$ cat config.mk
export PLATFORM = asap7
export DESIGN_NAME = signed_seq_divider_flat
export DESIGN_NICKNAME = d
export VERILOG_FILES = /design/src/rtl/signed_seq_divider_if.sv /design/src/rtl/signed_seq_divider.sv /design/src/flat_wrapper.sv
export SDC_FILE = /design/constraint.sdc
export NUM_CORES = 1
export LEC_CHECK = 0
export BUFFER_PORTS_ARGS = -buffer_cell BUFx4_ASAP7_75t_R
export CAP_MARGIN = 20
export CORE_MARGIN = 2.5
export CORE_UTILIZATION = 35
export CORNER = WC
export CTS_BUF_LIST = BUFx8_ASAP7_75t_R
export DETAILED_ROUTE_END_ITERATION = 12
export GPL_ROUTABILITY_DRIVEN = 0
export GPL_TIMING_DRIVEN = 0
export PLACE_DENSITY = 0.67
export SYNTH_ARGS = -nofsm -noshare
export SYNTH_HDL_FRONTEND = slang
export SYNTH_SLANG_ARGS = --single-unit
$ cat constraint.sdc
# times in ps, capacitances in fF
create_clock -name clk -period 565 [get_ports clk]
set_clock_uncertainty 15 [all_clocks]
set_input_delay 56.5 -clock clk [delete_from_list [all_inputs] [get_ports clk]]
set_output_delay 56.5 -clock clk [all_outputs]
set_load 1 [all_outputs]
$ cat src/rtl/signed_seq_divider_if.sv
// Handshake bundle for the sequential signed divider.
// The producer/consumer side uses master and the divider uses slave.
interface signed_seq_divider_if #(
  parameter int W = 8
);
  logic           in_valid;
  logic           in_ready;
  logic [2*W-1:0] dividend;
  logic [W-1:0]   divisor;
  logic           out_valid;
  logic           out_ready;
  logic [W-1:0]   quotient;
  logic [W-1:0]   remainder;
  logic           ovf;
  logic           dbz;

  modport master (
    output in_valid, dividend, divisor, out_ready,
    input  in_ready, out_valid, quotient, remainder, ovf, dbz
  );

  modport slave (
    input  in_valid, dividend, divisor, out_ready,
    output in_ready, out_valid, quotient, remainder, ovf, dbz
  );
endinterface

$ cat src/rtl/signed_seq_divider.sv
// Radix-2 restoring signed divider: 2W-bit dividend / W-bit divisor -> W-bit quotient and remainder.
// Magnitudes are divided MSB first, then signs, saturation and divide-by-zero are applied in one fix-up cycle.
module signed_seq_divider #(
  parameter int W = 8
) (
  input  logic                 clk,
  input  logic                 rst_n,
  signed_seq_divider_if.slave  bus
);

  typedef enum logic [1:0] {
    IDLE = 2'd0,
    CALC = 2'd1,
    FIX  = 2'd2,
    DONE = 2'd3
  } state_t;

  localparam int CW = $clog2(2*W);
  localparam logic [2*W-1:0] Q_POS_LIM = {{(W+1){1'b0}}, {(W-1){1'b1}}};
  localparam logic [2*W-1:0] Q_NEG_LIM = {{W{1'b0}}, 1'b1, {(W-1){1'b0}}};
  localparam logic [W-1:0]   SAT_POS   = {1'b0, {(W-1){1'b1}}};
  localparam logic [W-1:0]   SAT_NEG   = {1'b1, {(W-1){1'b0}}};

  function automatic logic [2*W-1:0] abs_wide(input logic [2*W-1:0] v);
    return v[2*W-1] ? (~v + 1'b1) : v;
  endfunction

  function automatic logic [W-1:0] abs_narrow(input logic [W-1:0] v);
    return v[W-1] ? (~v + 1'b1) : v;
  endfunction

  state_t         state_r;
  logic [2*W-1:0] dvd_r;      // dividend magnitude shifting out, quotient bits shifting in
  logic [W-1:0]   dvs_r;
  logic [W-1:0]   rem_r;
  logic [CW-1:0]  cnt_r;
  logic           sd_r;
  logic           sv_r;
  logic           dbz_pend_r;
  logic           in_ready_r;
  logic           out_valid_r;
  logic [W-1:0]   quo_r;
  logic [W-1:0]   rem_out_r;
  logic           ovf_r;
  logic           dbz_r;

  logic [W:0]     shift_s;
  logic           borrow_s;
  logic [W-1:0]   rem_next_s;
  logic           pos_s;
  logic           over_s;
  logic [W-1:0]   fix_q_s;
  logic [W-1:0]   fix_r_s;
  logic           fix_ovf_s;

  // One restoring step: shift in the next dividend bit and trial-subtract the divisor.
  always_comb begin
    shift_s    = {rem_r, dvd_r[2*W-1]};
    borrow_s   = (shift_s < {1'b0, dvs_r});
    rem_next_s = borrow_s ? shift_s[W-1:0] : W'(shift_s - {1'b0, dvs_r});
  end

  // Sign application, saturation and divide-by-zero substitution on the finished magnitudes.
  always_comb begin
    pos_s     = ~(sd_r ^ sv_r);
    over_s    = pos_s ? (dvd_r > Q_POS_LIM) : (dvd_r > Q_NEG_LIM);
    fix_q_s   = pos_s ? dvd_r[W-1:0] : (~dvd_r[W-1:0] + 1'b1);
    fix_r_s   = sd_r ? (~rem_r + 1'b1) : rem_r;
    fix_ovf_s = 1'b0;
    if (dbz_pend_r) begin
      fix_q_s   = sd_r ? SAT_NEG : SAT_POS;
      fix_r_s   = {W{1'b0}};
      fix_ovf_s = 1'b0;
    end else if (over_s) begin
      fix_q_s   = pos_s ? SAT_POS : SAT_NEG;
      fix_r_s   = {W{1'b0}};
      fix_ovf_s = 1'b1;
    end else begin
      fix_ovf_s = 1'b0;
    end
  end

  // Control FSM with datapath registers and registered handshake/result outputs.
  always_ff @(posedge clk or negedge rst_n) begin
    if (!rst_n) begin
      state_r     <= IDLE;
      dvd_r       <= {(2*W){1'b0}};
      dvs_r       <= {W{1'b0}};
      rem_r       <= {W{1'b0}};
      cnt_r       <= {CW{1'b0}};
      sd_r        <= 1'b0;
      sv_r        <= 1'b0;
      dbz_pend_r  <= 1'b0;
      in_ready_r  <= 1'b1;
      out_valid_r <= 1'b0;
      quo_r       <= {W{1'b0}};
      rem_out_r   <= {W{1'b0}};
      ovf_r       <= 1'b0;
      dbz_r       <= 1'b0;
    end else begin
      case (state_r)
        IDLE: begin
          if (bus.in_valid && in_ready_r) begin
            dvd_r      <= abs_wide(bus.dividend);
            dvs_r      <= abs_narrow(bus.divisor);
            sd_r       <= bus.dividend[2*W-1];
            sv_r       <= bus.divisor[W-1];
            dbz_pend_r <= (bus.divisor == {W{1'b0}});
            rem_r      <= {W{1'b0}};
            cnt_r      <= CW'(2*W-1);
            in_ready_r <= 1'b0;
            state_r    <= CALC;
          end
        end
        CALC: begin
          rem_r <= rem_next_s;
          dvd_r <= {dvd_r[2*W-2:0], ~borrow_s};
          if (cnt_r == {CW{1'b0}}) begin
            state_r <= FIX;
          end else begin
            cnt_r <= cnt_r - 1'b1;
          end
        end
        FIX: begin
          quo_r       <= fix_q_s;
          rem_out_r   <= fix_r_s;
          ovf_r       <= fix_ovf_s;
          dbz_r       <= dbz_pend_r;
          out_valid_r <= 1'b1;
          state_r     <= DONE;
        end
        DONE: begin
          if (bus.out_ready) begin
            out_valid_r <= 1'b0;
            in_ready_r  <= 1'b1;
            state_r     <= IDLE;
          end
        end
        default: begin
          out_valid_r <= 1'b0;
          in_ready_r  <= 1'b1;
          state_r     <= IDLE;
        end
      endcase
    end
  end

  assign bus.in_ready  = in_ready_r;
  assign bus.out_valid = out_valid_r;
  assign bus.quotient  = quo_r;
  assign bus.remainder = rem_out_r;
  assign bus.ovf       = ovf_r;
  assign bus.dbz       = dbz_r;

endmodule

$ cat src/flat_wrapper.sv
// flat-port wrapper written by rule: the top's interface ports become plain ports
module signed_seq_divider_flat 
#(
  parameter int W = 8
)
  (clk, rst_n, bus_in_valid, bus_dividend, bus_divisor, bus_out_ready, bus_in_ready, bus_out_valid, bus_quotient, bus_remainder, bus_ovf, bus_dbz);
  signed_seq_divider_if #(.W(W)) bus_i ();
  input  logic clk;
  input  logic rst_n;
  input wire logic [$bits(bus_i.in_valid)-1:0] bus_in_valid;
  input wire logic [$bits(bus_i.dividend)-1:0] bus_dividend;
  input wire logic [$bits(bus_i.divisor)-1:0] bus_divisor;
  input wire logic [$bits(bus_i.out_ready)-1:0] bus_out_ready;
  output wire logic [$bits(bus_i.in_ready)-1:0] bus_in_ready;
  output wire logic [$bits(bus_i.out_valid)-1:0] bus_out_valid;
  output wire logic [$bits(bus_i.quotient)-1:0] bus_quotient;
  output wire logic [$bits(bus_i.remainder)-1:0] bus_remainder;
  output wire logic [$bits(bus_i.ovf)-1:0] bus_ovf;
  output wire logic [$bits(bus_i.dbz)-1:0] bus_dbz;
  assign bus_i.in_valid = bus_in_valid;
  assign bus_i.dividend = bus_dividend;
  assign bus_i.divisor = bus_divisor;
  assign bus_i.out_ready = bus_out_ready;
  assign bus_in_ready = bus_i.in_ready;
  assign bus_out_valid = bus_i.out_valid;
  assign bus_quotient = bus_i.quotient;
  assign bus_remainder = bus_i.remainder;
  assign bus_ovf = bus_i.ovf;
  assign bus_dbz = bus_i.dbz;
  signed_seq_divider #(.W(W)) u_core (.clk(clk), .rst_n(rst_n), .bus(bus_i));
endmodule
Yosys cells after proc, flatten, opt, wreduce, memory -nomap -nowiden
Cells that the tools add are included.
{ "word_totals": {"ram_bits": 0, "elab_cells": 79, "regBits": 61, "n_memories": 0, "out_inout_bits": 20, "romBits": 0, "latch_bits": 0} }
{ "op_classes": {"add_sub_neg": 6, "mul": 0, "n_bitwise": 6, "shift": 0, "n_eq_ne": 7, "reduce_logical": 13, "order_cmp": 3, "div": 0, "muxes": 30} }
{ "ops": {"columns": ["cell", "n"], "rows": [
  ["8-bit 2-to-1 mux", 11],
  ["16-bit 2-to-1 mux", 2],
  ["16-bit one-hot mux with 2 select lines", 1],
  ["8-bit by 1-bit adder with 8-bit output, second input constant", 3],
  ["8-bit inverter", 3],
  ["16-bit by 1-bit adder with 16-bit output, second input constant", 1],
  ["16-bit by 7-bit greater-than comparator with 1-bit output, second input constant", 1],
  ["16-bit by 8-bit greater-than comparator with 1-bit output, second input constant", 1],
  ["16-bit inverter", 1],
  ["8-bit one-hot mux with 2 select lines", 1],
  ["9-bit by 8-bit < comparator with 1-bit output", 1],
  ["3-bit AND reduction", 3],
  ["8-bit zero test", 1],
  ["4-bit 2-to-1 mux", 2],
  ["2-bit one-hot mux with 4 select lines", 1],
  ["4-bit one-hot mux with 2 select lines", 1],
  ["8-bit subtractor", 1],
  ["1-bit 2-to-1 mux", 6],
  ["2-bit 2-to-1 mux", 3],
  ["2-bit AND reduction", 3],
  ["2-bit nonzero test", 3],
  ["2-bit == test, second input constant", 2],
  ["4-bit zero test", 1],
  ["2-bit by 1-bit != test with 1-bit output, second input constant", 2],
  ["other kinds (8)", 10]
]} }

Depth between registers and ports, before layout
Gate-level depths: netlist of run 1.
{ "depth": {"word_depth": 5, "depth_mapped": 11, "ltp_nobuf": 10} }

Worst setup path before layout of run 1
OpenSTA, ideal clock, no wires.
{ "synth_timing": {"path_kind": "reg-to-reg", "from": "reg u_core.dvd_r[15]", "to": "reg u_core.rem_r[6]", "stages_incl_launch_ff": 11, "period_less_slack_ps": 548.8, "slack_ps": 16.2, "t_arrival_ps": 500.5, "path_cell_list": "DFFASRHQNx1 -> AND2x2 -> FAx1 -> MAJx2 -> AOI221x1 -> OR3x1 -> XNOR2x2 -> AO21x1 -> XNOR2x2 -> AO32x1 -> BUFx2"} }
{ "synth_via": {"elab_chain_len": 3} }
{ "synth_lines": {"columns": ["element", "line", "source"], "rows": [
  ["start, declared", "signed_seq_divider.sv:33", "logic [2*W-1:0] dvd_r;"],
  ["start signal, assigned", "signed_seq_divider.sv:87", "dvd_r <= {(2*W){1'b0}};"],
  ["start signal, assigned", "signed_seq_divider.sv:104", "dvd_r <= abs_wide(bus.dividend);"],
  ["start signal, assigned", "signed_seq_divider.sv:117", "dvd_r <= {dvd_r[2*W-2:0], ~borrow_s};"],
  ["8-bit subtractor or 9-bit by 8-bit < comparator with 1-bit output (tied branches)", "signed_seq_divider.sv:60, signed_seq_divider.sv:59", null],
  ["8-bit 2-to-1 mux *", "signed_seq_divider.sv:60", "rem_next_s = borrow_s ? shift_s[W-1:0] : W'(shift_s - {1'b0, dvs_r});"],
  ["8-bit one-hot mux with 2 select lines *", "signed_seq_divider.sv:101", "case (state_r)"],
  ["end signal, assigned", "signed_seq_divider.sv:89", "rem_r <= {W{1'b0}};"],
  ["end signal, assigned", "signed_seq_divider.sv:109", "rem_r <= {W{1'b0}};"],
  ["end signal, assigned", "signed_seq_divider.sv:116", "rem_r <= rem_next_s;"],
  ["end, declared", "signed_seq_divider.sv:35", "logic [W-1:0] rem_r;"]
]} }
Mark *: on every way between the ends. The rest lies on a longest branch, timed or not.
A chain may end at the register's enable or synchronous reset.

Final worst setup path of run 1
{ "layout_timing": {"from": "reg u_core.dvs_r[0]", "to": "reg u_core.rem_r[6]"} }
{ "layout_via": {"elab_chain_len": 3} }
{ "layout_lines": {"columns": ["element", "line", "source"], "rows": [
  ["start, declared", "signed_seq_divider.sv:34", "logic [W-1:0] dvs_r;"],
  ["start signal, assigned", "signed_seq_divider.sv:88", "dvs_r <= {W{1'b0}};"],
  ["start signal, assigned", "signed_seq_divider.sv:105", "dvs_r <= abs_narrow(bus.divisor);"],
  ["8-bit subtractor or 9-bit by 8-bit < comparator with 1-bit output (tied branches)", "signed_seq_divider.sv:60, signed_seq_divider.sv:59", null],
  ["8-bit 2-to-1 mux *", "signed_seq_divider.sv:60", null],
  ["8-bit one-hot mux with 2 select lines *", "signed_seq_divider.sv:101", null]
]} }
Marks and branches as above.

==> results of run 1 <==
==> metrics by stage <==
| stage | instances | hold WS, ps | power, mW |
|---|---|---|---|
| 6_report | 650 | 8.83 | 0.674 |
| 5_1_grt | 650 | 11.2 | 0.703 |
| 4_1_cts | 646 | 12.5 | 0.673 |
| 3_5_place_dp | 631 | 68.1 | 0.585 |
| 3_3_place_gp | 631 | 66.6 | 0.578 |
| 2_1_floorplan | 491 | -1.34 | 0.517 |
==> layout make-up <==
cell class	instances	area, um^2
fillers	823	92.4
multi-input cells	277	31.2
flip-flops and latches	61	23.1
repair buffers	52	5.13
well taps	94	2.74
plain buffers	37	2.70
tie cells	61	2.67
inverters	55	2.42
clock buffers	11	1.92
clock inverters	2	0.131
==> worst max-delay path: stages, from the launching register on <==
cell         delay, ps
DFFASRHQNx1         88
INVx1               25
AND2x2              38
FAx1                42
MAJx2               54
AOI221x1            22
OR3x1               52
XNOR2x2             40
AO21x1              34
XNOR2x2             43
AO32x1              35
BUFx2               28
==> cell usage after synthesis, drive strengths merged, types with 2 or more instances <==
master	number
AO21	40
OA211	3
AO221	3
AND2	17
OR4	6
OA222	6
OR2	2
INV	55
AO32	19
NAND2	17
XOR2	5
AOI21	7
BUF	37
OR5	3
OR3	15
AO22	4
DFFASRHQN	61
AND3	20
OA21	27
AO31	3
AND4	3
OAI21	24
XNOR2	31
AOI22	2
MAJ	5
NOR2	10
==> per-layer routing <==
metal | vias to the layer above | global-route usage [%] | wire (um)
M3 | 193 | 9.23 | 586
M7 | - | 0 | 0
M2 | 2355 | 9.56 | 461
M5 | 0 | 2.05 | 56
M4 | 46 | 1.44 | 93
M6 | 0 | 0 | 0
M1 | 1669 | - | -
==> cell families after synthesis <==
family | count (synthesis) | share of synthesized area, %
AOI/OAI and AO/OA | 140 | 26.7
buffers and inverters | 92 | 8.60
xor gates and xnor gates | 36 | 9.73
and+or+nand+nor | 95 | 14.6
adders and majority gates | 6 | 1.45
other | 1 | 0.0735
DFF | 61 | 38.9
==> worst paths after layout <==
kind / to / startpoint / cells past startpoint
max: u_core.rem_r[6] / u_core.dvs_r[0] / 11
min: u_core.bus.remainder[5] / rst_n / 1
max reg2reg: u_core.rem_r[6] / u_core.dvs_r[0] / 11
min reg2reg: u_core.cnt_r[2] / u_core.cnt_r[2] / 1
max in group asynchronous: u_core.bus.in_ready / rst_n / 1
min in group clk: u_core.bus.out_valid / bus_out_ready / 3
==> cell usage in the layout, fill, tap and decap left out, types with 2 or more instances in the layout <==
cell type | netlist | layout
DFFASRHQNx1 | 61 | 61
TIEHIx1 | 1 | 61
INVx1 | 54 | 54
BUFx4 | 0 | 46
BUFx2 | 37 | 43
AO21x1 | 40 | 40
XNOR2x2 | 30 | 30
OA21x2 | 27 | 27
OAI21x1 | 24 | 24
AND3x1 | 20 | 20
AO32x1 | 19 | 19
AND2x2 | 17 | 17
NAND2x1 | 17 | 17
OR3x1 | 15 | 15
BUFx8 | 0 | 11
NOR2x1 | 10 | 10
AOI21x1 | 7 | 7
OA222x2 | 6 | 6
XOR2x2 | 5 | 5
MAJx2 | 5 | 5
AO22x1 | 4 | 4
OR4x1 | 3 | 3
OA211x2 | 3 | 3
AO221x1 | 3 | 3
AO31x2 | 3 | 3
OR5x1 | 3 | 3
OR4x2 | 3 | 3
AND4x1 | 2 | 2
AOI22x1 | 2 | 2
OR2x2 | 2 | 2
INVx2 | 1 | 2
==> power groups by stage <==
stage               clock network, mW  logic (mW)  registers [mW]
finish                         0.0869       0.402           0.185
global route                   0.0922       0.422           0.188
CTS                            0.0885       0.399           0.186
detailed placement                  0       0.396           0.189
global placement                    0       0.390           0.188
floorplan                           0       0.334           0.182
==> flip-flops by register name (all words and copies together), names as in the netlist <==
name	cells
u_core.sd_r	1
u_core.bus.dbz	1
u_core.sv_r	1
u_core.dbz_pend_r	1
u_core.state_r	2
u_core.bus.in_ready	1
u_core.dvd_r	16
u_core.bus.remainder	8
u_core.dvs_r	8
u_core.bus.ovf	1
u_core.cnt_r	4
u_core.rem_r	8
u_core.bus.out_valid	1
u_core.bus.quotient	8
==> timing repair <==
| action | CTS | global route |
|---|---|---|
| setup buffers | 2 | 4 |
| resized for setup | 0 | 0 |
| pin swaps | 0 | 0 |
| endpoints found under the setup margin | 1 | 6 |
| hold endpoints to repair | 0 | 0 |
==> impl_results.md, run 1 <==
* Starting Density at 36.2%
* Final number of hold-violating endpoints at 0
* Flops & latches, synth at 61
* GRT Resource Usage Total at 4.57%
* Main synth FF type: DFFASRHQNx1
* Distinct cells, synth at 36
* Final net count at 583
* Seq pwr share at 27.4%
* P per Cell Area at 9360 nW/um^2
* Final WS setup at 18.1 ps
* DP Worst Slack at -22.2 ps
* RSZ-0062 raised after global routing: no
* Setup TNS at 0 ps
* FMAX at 1.83 GHz
* Htree depth at 3
* Core Box Area at 164 um^2
* Initial DRC count at 123
* Internal power at 0.423 mW
* Layout cell share with drive strength beyond 1 at 37.1%
* Avg Inst Size Synth at 0.138 um^2
* # diodes at 0
* Number of global-route vias before repair at 4050
* Synth warn at 1
* Synth top area share at 38.9%
* Synthesized instance count at 431
* Status: complete, no violations
* Post-synthesis sequential area ratio at 38.9%
* Clk pin slew, worst setup/hold paths at 20 ps
* WL per Instance at 1.84 um
* Port Buffers at 46
* Global-route wire length before repair at 1.95 mm
* Cts bufs inserted at 9
* Skew-Pair Late Insertion Delay at 74 ps
* Vias per cell at 6.56
* Height of the die at 18.0 um
* Clock network fraction of total power at 12.9%
* Sw Share at 37.1%
* Synth area leader: DFFASRHQNx1
* Drt pass-1 iters at 4
* Area after DPL at 69.5 um^2
* Worst-Margin Slew at 229 ps
* Die area at 325 um^2
* Max IR drop VDD at 2730 uV
* Tcrit/Tclk final at 96.8%
* CTS root buf: BUFx8
* Largest net degree at the start of global routing at 62
* Async SR Flop Fraction at 100%
* Psw at 0.250 mW
* Final instance area at 72.0 um^2
* Gate power share at 59.7%
* # IOs at 48
* WL final at 1.20 mm
* Required @ worst endpoint at 594 ps
* P_leak at 738 nW
* Post-DRT Antenna Nets at 0
* Final Util at 43.8%
* Slew headroom at 28.4%
* Critical Path AT at 576 ps
* Site Rows at 47
* Largest cells by area after synthesis: DFFASRHQNx1 39%, XNOR2x2 8.1%, AO21x1 5.9%, OAI21x1 4.7%, OA21x2 4.6%
* Via count at 4263
* Total congestion overflow at 0
* Die Wd at 18.0 um
* CTS max path bufs at 2
* Kind of critical path: register to register
* DRC Markers at 0
* Hold Crit Class: primary input to asynchronous set/reset pin
* Setup crit start kind: register
* HPWL Detailed at 969 um
* Min Clock Period, post-route at 547 ps
* Flop-to-flop setup slack at 18 ps
* Area growth from synthesis to layout at 21.1%
* MaxCap Viol Count at 0
* Fin. max-slew vios at 0
* Worst Setup End Kind: register
* Worst-path maximum fanout at 3
* CTS tree: done
* Synth Cell Area at 59.5 um^2
* Clock sink count at 61
* Hold_buf cts at 0
* Final setup fails at 0
Power figures use the tool's default switching activity.
==> inputs of run 2 (changes only) <==
--- a/config.mk
+++ b/config.mk
@@ -5,12 +5,13 @@
 export SDC_FILE = /design/constraint.sdc
 export NUM_CORES = 1
 export LEC_CHECK = 0
+export ABC_AREA = 1
 export BUFFER_PORTS_ARGS = -buffer_cell BUFx4_ASAP7_75t_R
 export CAP_MARGIN = 20
 export CORE_MARGIN = 2.5
 export CORE_UTILIZATION = 35
 export CORNER = WC
-export CTS_BUF_LIST = BUFx8_ASAP7_75t_R
+export CTS_BUF_LIST = BUFx4_ASAP7_75t_R BUFx8_ASAP7_75t_R
 export DETAILED_ROUTE_END_ITERATION = 12
 export GPL_ROUTABILITY_DRIVEN = 0
 export GPL_TIMING_DRIVEN = 0
==> impl_results.md, run 2 <==
* Global-route wire length before repair at 2.08 mm (+6.6%)
* HPWL Detailed at 1.03 mm (+6.5%)
* Flops & latches, synth at 61 (unchanged)
* Max IR drop VDD at 744 uV (-73%)
* GRT Resource Usage Total at 4.70% (+0.12 points)
* Min Clock Period, post-route at 509 ps (-37.5 ps)
* Slew headroom at 29.2% (+0.82 points)
* Post-synth top cells: 71 x INVx1, 61 x DFFASRHQNx1, 48 x AO21x1, 47 x NOR2x1, 43 x OAI21x1
* Final net count at 627 (+7.5%)
* Most common cell after layout, fill and taps aside: INVx1
* Worst-Margin Slew at 227 ps (-2.63 ps)
* Post-DRT Antenna Nets at 0 (unchanged)
* Avg Inst Size Synth at 0.133 um^2 (-3.4%)
* Post-synthesis sequential area ratio at 36.4% (-2.5 points)
* Site Rows at 49 (+4.3%)
* DP Worst Slack at 60.0 ps (+82.2 ps)
* Tcrit/Tclk final at 90.2% (-6.6 points)
* Synthesized instance count at 477 (+11%)
* # diodes at 0 (unchanged)
* Top reg by flops: u_core.dvd_r
* CTS root buf: BUFx4
* Commonest cells after routing, fill and taps aside: 71 x INVx1, 61 x DFFASRHQNx1, 61 x TIEHIx1
* Hold_buf cts at 3 (+3)
* Cts bufs inserted at 9 (unchanged)
* Via count at 4379 (+2.7%)
* RSZ-0062 raised after global routing: no
* Die Wd at 18.5 um (+2.4%)
* Synth warn at 1 (unchanged)
* DRC Markers at 0 (unchanged)
* Skew-Pair Late Insertion Delay at 91 ps (+17 ps)
* Clk pin slew, worst setup/hold paths at 31 ps (+10 ps)
* Final number of hold-violating endpoints at 0 (unchanged)
* FMAX at 1.96 GHz (+7.4%)
* Final WS setup at 55.6 ps (+37.5 ps)
* Area growth from synthesis to layout at 19.2%
* Reg area at 23.1 um^2 (unchanged)
* Status: complete, no violations
* Fill cells at 899 (+9.2%)
* Largest cells by area after synthesis: DFFASRHQNx1 36%, OAI21x1 7.9%, XOR2x2 7.1%, AO21x1 6.6%, NOR2x1 6.5%
* Area after DPL at 73.7 um^2 (+6.0%)
* Async SR Flop Fraction at 100% (unchanged)
* Final setup fails at 0 (unchanged)
* Main combinational cell family by area after synthesis: compound AO/OA/AOI/OAI gates
* CTS max path bufs at 2 (unchanged)
* Count leader, synth: INVx1
* Final instance area at 75.8 um^2 (+5.2%)
* Drt pass-1 iters at 2 (-2)
* Htree depth at 3 (unchanged)
* Synth area leader: DFFASRHQNx1
* Main synth FF type: DFFASRHQNx1
* Clock sink count at 61 (unchanged)
* Layout cell share with drive strength beyond 1 at 27.4% (-9.7 points)
* Kind of critical path: register to register
* Xor/xnor share of the synthesized area at 9.33% (-0.40 points)
* WL per Instance at 1.81 um (-1.9%)
* Setup TNS at 0 ps (unchanged)
* Initial DRC count at 41 (-67%)
* Synth Cell Area at 63.6 um^2 (+6.9%)
* Largest net degree at the start of global routing at 62 (unchanged)
* Synth top area share at 36.4% (-2.5 points)
* # IOs at 48 (unchanged)
* MaxCap Viol Count at 0 (unchanged)
* Hold Crit Class: primary input to register
* Post-CTS Setup Inserts at 0 (-2)
* Multi-input logic area at 35.1 um^2 (+13%)
* Number of global-route vias before repair at 4134 (+2.1%)
* Worst-path maximum fanout at 10 (+7)
* Fin. max-slew vios at 0 (unchanged)
* Fraction of the mapped netlist area in simple logic gates at 19.5% (+4.9 points)
* Core Box Area at 177 um^2 (+7.7%)
* WL final at 1.27 mm (+5.8%)
* CTS tree: done
* Adder-Cell Fraction of Synth Area at 0.321% (-1.1 points)
* Required @ worst endpoint at 607 ps (+13 ps)
* Height of the die at 18.5 um (+2.4%)
* Setup crit start kind: register
* Die area at 341 um^2 (+4.9%)
* P_leak at 954 nW (+29%)
* Starting Density at 35.9% (-0.29 points)
* Port Buffers at 46 (unchanged)
* Final Util at 42.8% (-1.0 points)
* Distinct cells, synth at 36 (unchanged)
* Critical Path AT at 552 ps (-24 ps)
* Number of flip-flops in the largest register at 16 (unchanged)
* Post-CTS resize count at 0 (unchanged)
* Vias per cell at 6.25 (-4.8%)
* Worst Setup End Kind: register
* P per Cell Area at 2220 nW/um^2 (-76%)
* Total congestion overflow at 0 (unchanged)
* Compound-Gate Fraction of Synth Area at 26.0% (-0.63 points)
[run 2: changes by cell type in the layout (fill, tap and decap cells not counted), sizes merged, moves of 10 or more]
cell / change
OR3: -11
AO32: -16
OA21: -18
XOR2: +23
OAI22: +10
NOR2: +41
INV: +22
BUF: -16
XNOR2: -22
NAND2: +24
OAI21: +19
[run 2: worst paths after layout]
| kind | cells after the start | startpoint | to | slack, ps |
|---|---|---|---|---|
| setup / recovery | 10 | u_core.rem_r[0] | u_core.dvd_r[0] | 56 |
| hold reg to reg | 1 | u_core.bus.quotient[7] | u_core.bus.quotient[7] | 66 |
| setup reg to reg | 10 | u_core.rem_r[0] | u_core.dvd_r[0] | 56 |
| min in group asynchronous | 2 | rst_n | u_core.dvs_r[3] | 15 |
| hold / removal | 4 | bus_dividend[14] | u_core.dvd_r[15] | 7 |
| max in group asynchronous | 2 | rst_n | u_core.bus.in_ready | 412 |
[run 2: layout make-up]
type                    count  share of cell area, %
multi-input cells         318                   46.3
flip-flops and latches     61                   30.5
repair buffers             50                   6.58
inverters                  78                   4.71
well taps                  98                   3.77
tie cells                  61                   3.52
plain buffers              19                   2.27
clock buffers              15                   2.21
clock inverters             1                 0.0770
[run 2: where the power goes]
part / leakage, nW / switching [mW] / internal (mW)
Combinational: 771 / 0.0106 / 0.00917
Clock: 28.8 / 0.0334 / 0.0416
Sequential: 155 / 0 / 0.0722
Total: 954 / 0.0440 / 0.123
[run 2: through the flow]
stage	total power, mW	std cells	hold WS, ps
floorplan	0.0867	537	-1.34
global placement	0.0942	681	67.2
detailed placement	0.0945	681	68.0
CTS	0.169	700	1.42
global route	0.174	701	2.05
finish	0.168	701	6.96
[run 2: cell families after synthesis]
family | after synthesis
xor+xnor | 37
buf+inv | 97
compound gates | 148
flops | 61
other cells | 1
fa+ha+maj | 1
simple gates | 132
[run 2: worst max-delay path, stage by stage, from the launching register on]
cell         delay, ps
DFFASRHQNx1        137
INVx1               58
NOR2x1              30
NOR2x1              21
OAI21x1             27
OAI21x1             39
NAND2x2             31
NAND2x2             33
BUFx12f             41
NOR2x1              18
OAI22x1             24
[run 2: routing by layer]
| layer | global-route usage, % | vias up | wire length (um) |
|---|---|---|---|
| M7 | 0 | - | 0 |
| M1 | - | 1731 | - |
| M4 | 2.11 | 29 | 112 |
| M2 | 10.7 | 2443 | 520 |
| M5 | 1.36 | 0 | 36 |
| M3 | 8.80 | 176 | 597 |
| M6 | 0 | 0 | 0 |
==> inputs of run 3 (changes only) <==
--- a/config.mk
+++ b/config.mk
@@ -11,7 +11,7 @@
 export CORE_MARGIN = 2.5
 export CORE_UTILIZATION = 35
 export CORNER = WC
-export CTS_BUF_LIST = BUFx4_ASAP7_75t_R BUFx8_ASAP7_75t_R
+export CTS_BUF_LIST = BUFx8_ASAP7_75t_R
 export DETAILED_ROUTE_END_ITERATION = 12
 export GPL_ROUTABILITY_DRIVEN = 0
 export GPL_TIMING_DRIVEN = 0
==> impl_results.md, run 3 (synthesized netlist as in run 2, its figures left out) <==
* CTS tree: done
* M3 routed WL at 593 um (-0.67%)
* WL final at 1.28 mm (+0.63%)
* Hold_buf cts at 0 (-3)
* CTS root buf: BUFx8
* Die area at 341 um^2 (unchanged)
* Site Rows at 49 (unchanged)
* Htree depth at 3 (unchanged)
* Hold slack at 13.1 ps (+6.11 ps)
* Top reg by flops: u_core.dvd_r
* Kind of critical path: register to register
* Final number of hold-violating endpoints at 0 (unchanged)
* Setup TNS at 0 ps (unchanged)
* Number of global-route vias before repair at 4128 (-0.15%)
* DP Worst Slack at 60.0 ps (unchanged)
* FF-to-FF Start: u_core.rem_r[0]
* M4 Wirelength at 107 um (-4.5%)
* RSZ-0062 raised after global routing: no
* Die Wd at 18.5 um (unchanged)
* Max IR drop VDD at 829 uV (+11%)
* Worst-Margin Slew at 232 ps (+5.83 ps)
* Area growth from synthesis to layout at 19.4%
* WL per Instance at 1.83 um (+1.2%)
* Critical Path AT at 534 ps (-18 ps)
* Clock sink count at 61 (unchanged)
* Number of flip-flops in the largest register at 16 (unchanged)
* Final WS setup at 57.2 ps (+1.63 ps)
* Status: complete, no violations
* Post-CTS Setup Inserts at 0 (unchanged)
* Final instance area at 75.9 um^2 (+0.17%)
* Height of the die at 18.5 um (unchanged)
* CTS max path bufs at 2 (unchanged)
* FMAX at 1.97 GHz (+0.32%)
* Area after DPL at 73.7 um^2 (unchanged)
* Initial DRC count at 54 (+32%)
* Fin. max-slew vios at 0 (unchanged)
* Flop-to-flop setup slack at 57 ps (+2 ps)
* Final Util at 42.8% (+0.074 points)
* Min Clock Period, post-route at 508 ps (-1.63 ps)
* Clk pin slew, worst setup/hold paths at 21 ps (-10 ps)
* Worst Setup End Kind: register
* Worst-path maximum fanout at 10 (unchanged)
* Cts bufs inserted at 9 (unchanged)
* HPWL Detailed at 1.03 mm (unchanged)
* DRC Markers at 0 (unchanged)
* Hold Crit Class: primary input to asynchronous set/reset pin
* Drt pass-1 iters at 3 (+1)
* P_leak at 960 nW (+0.62%)
* Global-route wire length before repair at 2.08 mm (about the same)
* Starting Density at 35.9% (unchanged)
* Commonest cells after routing, fill and taps aside: 75 x INVx1, 61 x DFFASRHQNx1, 61 x TIEHIx1
* Via count at 4337 (-0.96%)
* Port Buffers at 46 (unchanged)
* R2R depth at 10 (unchanged)
* Final setup fails at 0 (unchanged)
* # IOs at 48 (unchanged)
* M2 WL at 531 um (+2.1%)
* Final net count at 623 (-0.64%)
* GRT Resource Usage Total at 4.71% (+0.012 points)
* P per Cell Area at 2390 nW/um^2 (+8.0%)
* Reg-to-reg endpoint: u_core.dvd_r[0]
* Post-CTS resize count at 0 (unchanged)
* Tcrit/Tclk final at 89.9% (-0.29 points)
* Post-DRT Antenna Nets at 0 (unchanged)
* Layout cell share with drive strength beyond 1 at 26.2% (-1.2 points)
* Largest net degree at the start of global routing at 62 (unchanged)
* Slew headroom at 27.4% (-1.8 points)
* Most common cell after layout, fill and taps aside: INVx1
* Required @ worst endpoint at 591 ps (-16 ps)
* Top Layer Used: M5
* # diodes at 0 (unchanged)
* Total congestion overflow at 0 (unchanged)
* MaxCap Viol Count at 0 (unchanged)
* Skew-Pair Late Insertion Delay at 76 ps (-15 ps)
* Setup crit start kind: register
* Core Box Area at 177 um^2 (unchanged)
* Vias per cell at 6.22 (-0.39%)
## run 3: cell types whose count changed in the layout (fill, tap and decap cells not counted), sizes merged
cell,previous run,this run
INV,79,83
BUF,84,76
## run 3: critical path, cell delays in order, from the launching register on
cell and delay, ps:
DFFASRHQNx1 134, INVx1 58, NOR2x1 30, NOR2x1 21
OAI21x1 27, OAI21x1 39, NAND2x2 31, NAND2x2 33
BUFx12f 41, NOR2x1 18, OAI22x1 24
## run 3: final cells by class
type / instances / area, um^2
fillers: 899 / 101
inverters: 78 / 3.57
clock buffers: 11 / 1.92
multi-input cells: 318 / 35.1
tie cells: 61 / 2.67
repair buffers: 46 / 4.69
clock inverters: 5 / 0.233
flip-flops and latches: 61 / 23.1
plain buffers: 19 / 1.72
well taps: 98 / 2.86
## run 3: metrics by stage
| step | total power [mW] | cells |
|---|---|---|
| after CTS | 0.183 | 697 |
| after detailed placement | 0.0945 | 681 |
| after floorplan | 0.0867 | 537 |
| final | 0.182 | 697 |
| after global placement | 0.0942 | 681 |
| after global routing | 0.187 | 697 |
## run 3: how the worst max path moves through the flow
| stage | slack (ps) | to | from |
|---|---|---|---|
| after floorplan | 104 | u_core.rem_r[5] | u_core.rem_r[0] |
| after global placement | 59 | u_core.rem_r[1] | u_core.rem_r[0] |
| after detailed placement | 60 | u_core.rem_r[1] | u_core.rem_r[0] |
| after CTS | 60 | u_core.dvd_r[0] | u_core.rem_r[0] |
| after global routing | 32 | u_core.dvd_r[0] | u_core.rem_r[0] |
| final | 57 | u_core.dvd_r[0] | u_core.rem_r[0] |
## run 3: power by group
group	total [mW]	switching, mW	internal [mW]	leakage, nW
Clock	0.0888	0.0360	0.0527	38.4
Sequential	0.0727	0	0.0725	155
Combinational	0.0202	0.0105	0.00890	767
## run 3: per-layer routing
layer | global-route usage, % | vias to the layer above
M7 | 0 | -
M6 | 0 | 0
M5 | 1.62 | 0
M4 | 1.97 | 32
M3 | 8.80 | 165
M2 | 10.7 | 2417
M1 | - | 1723
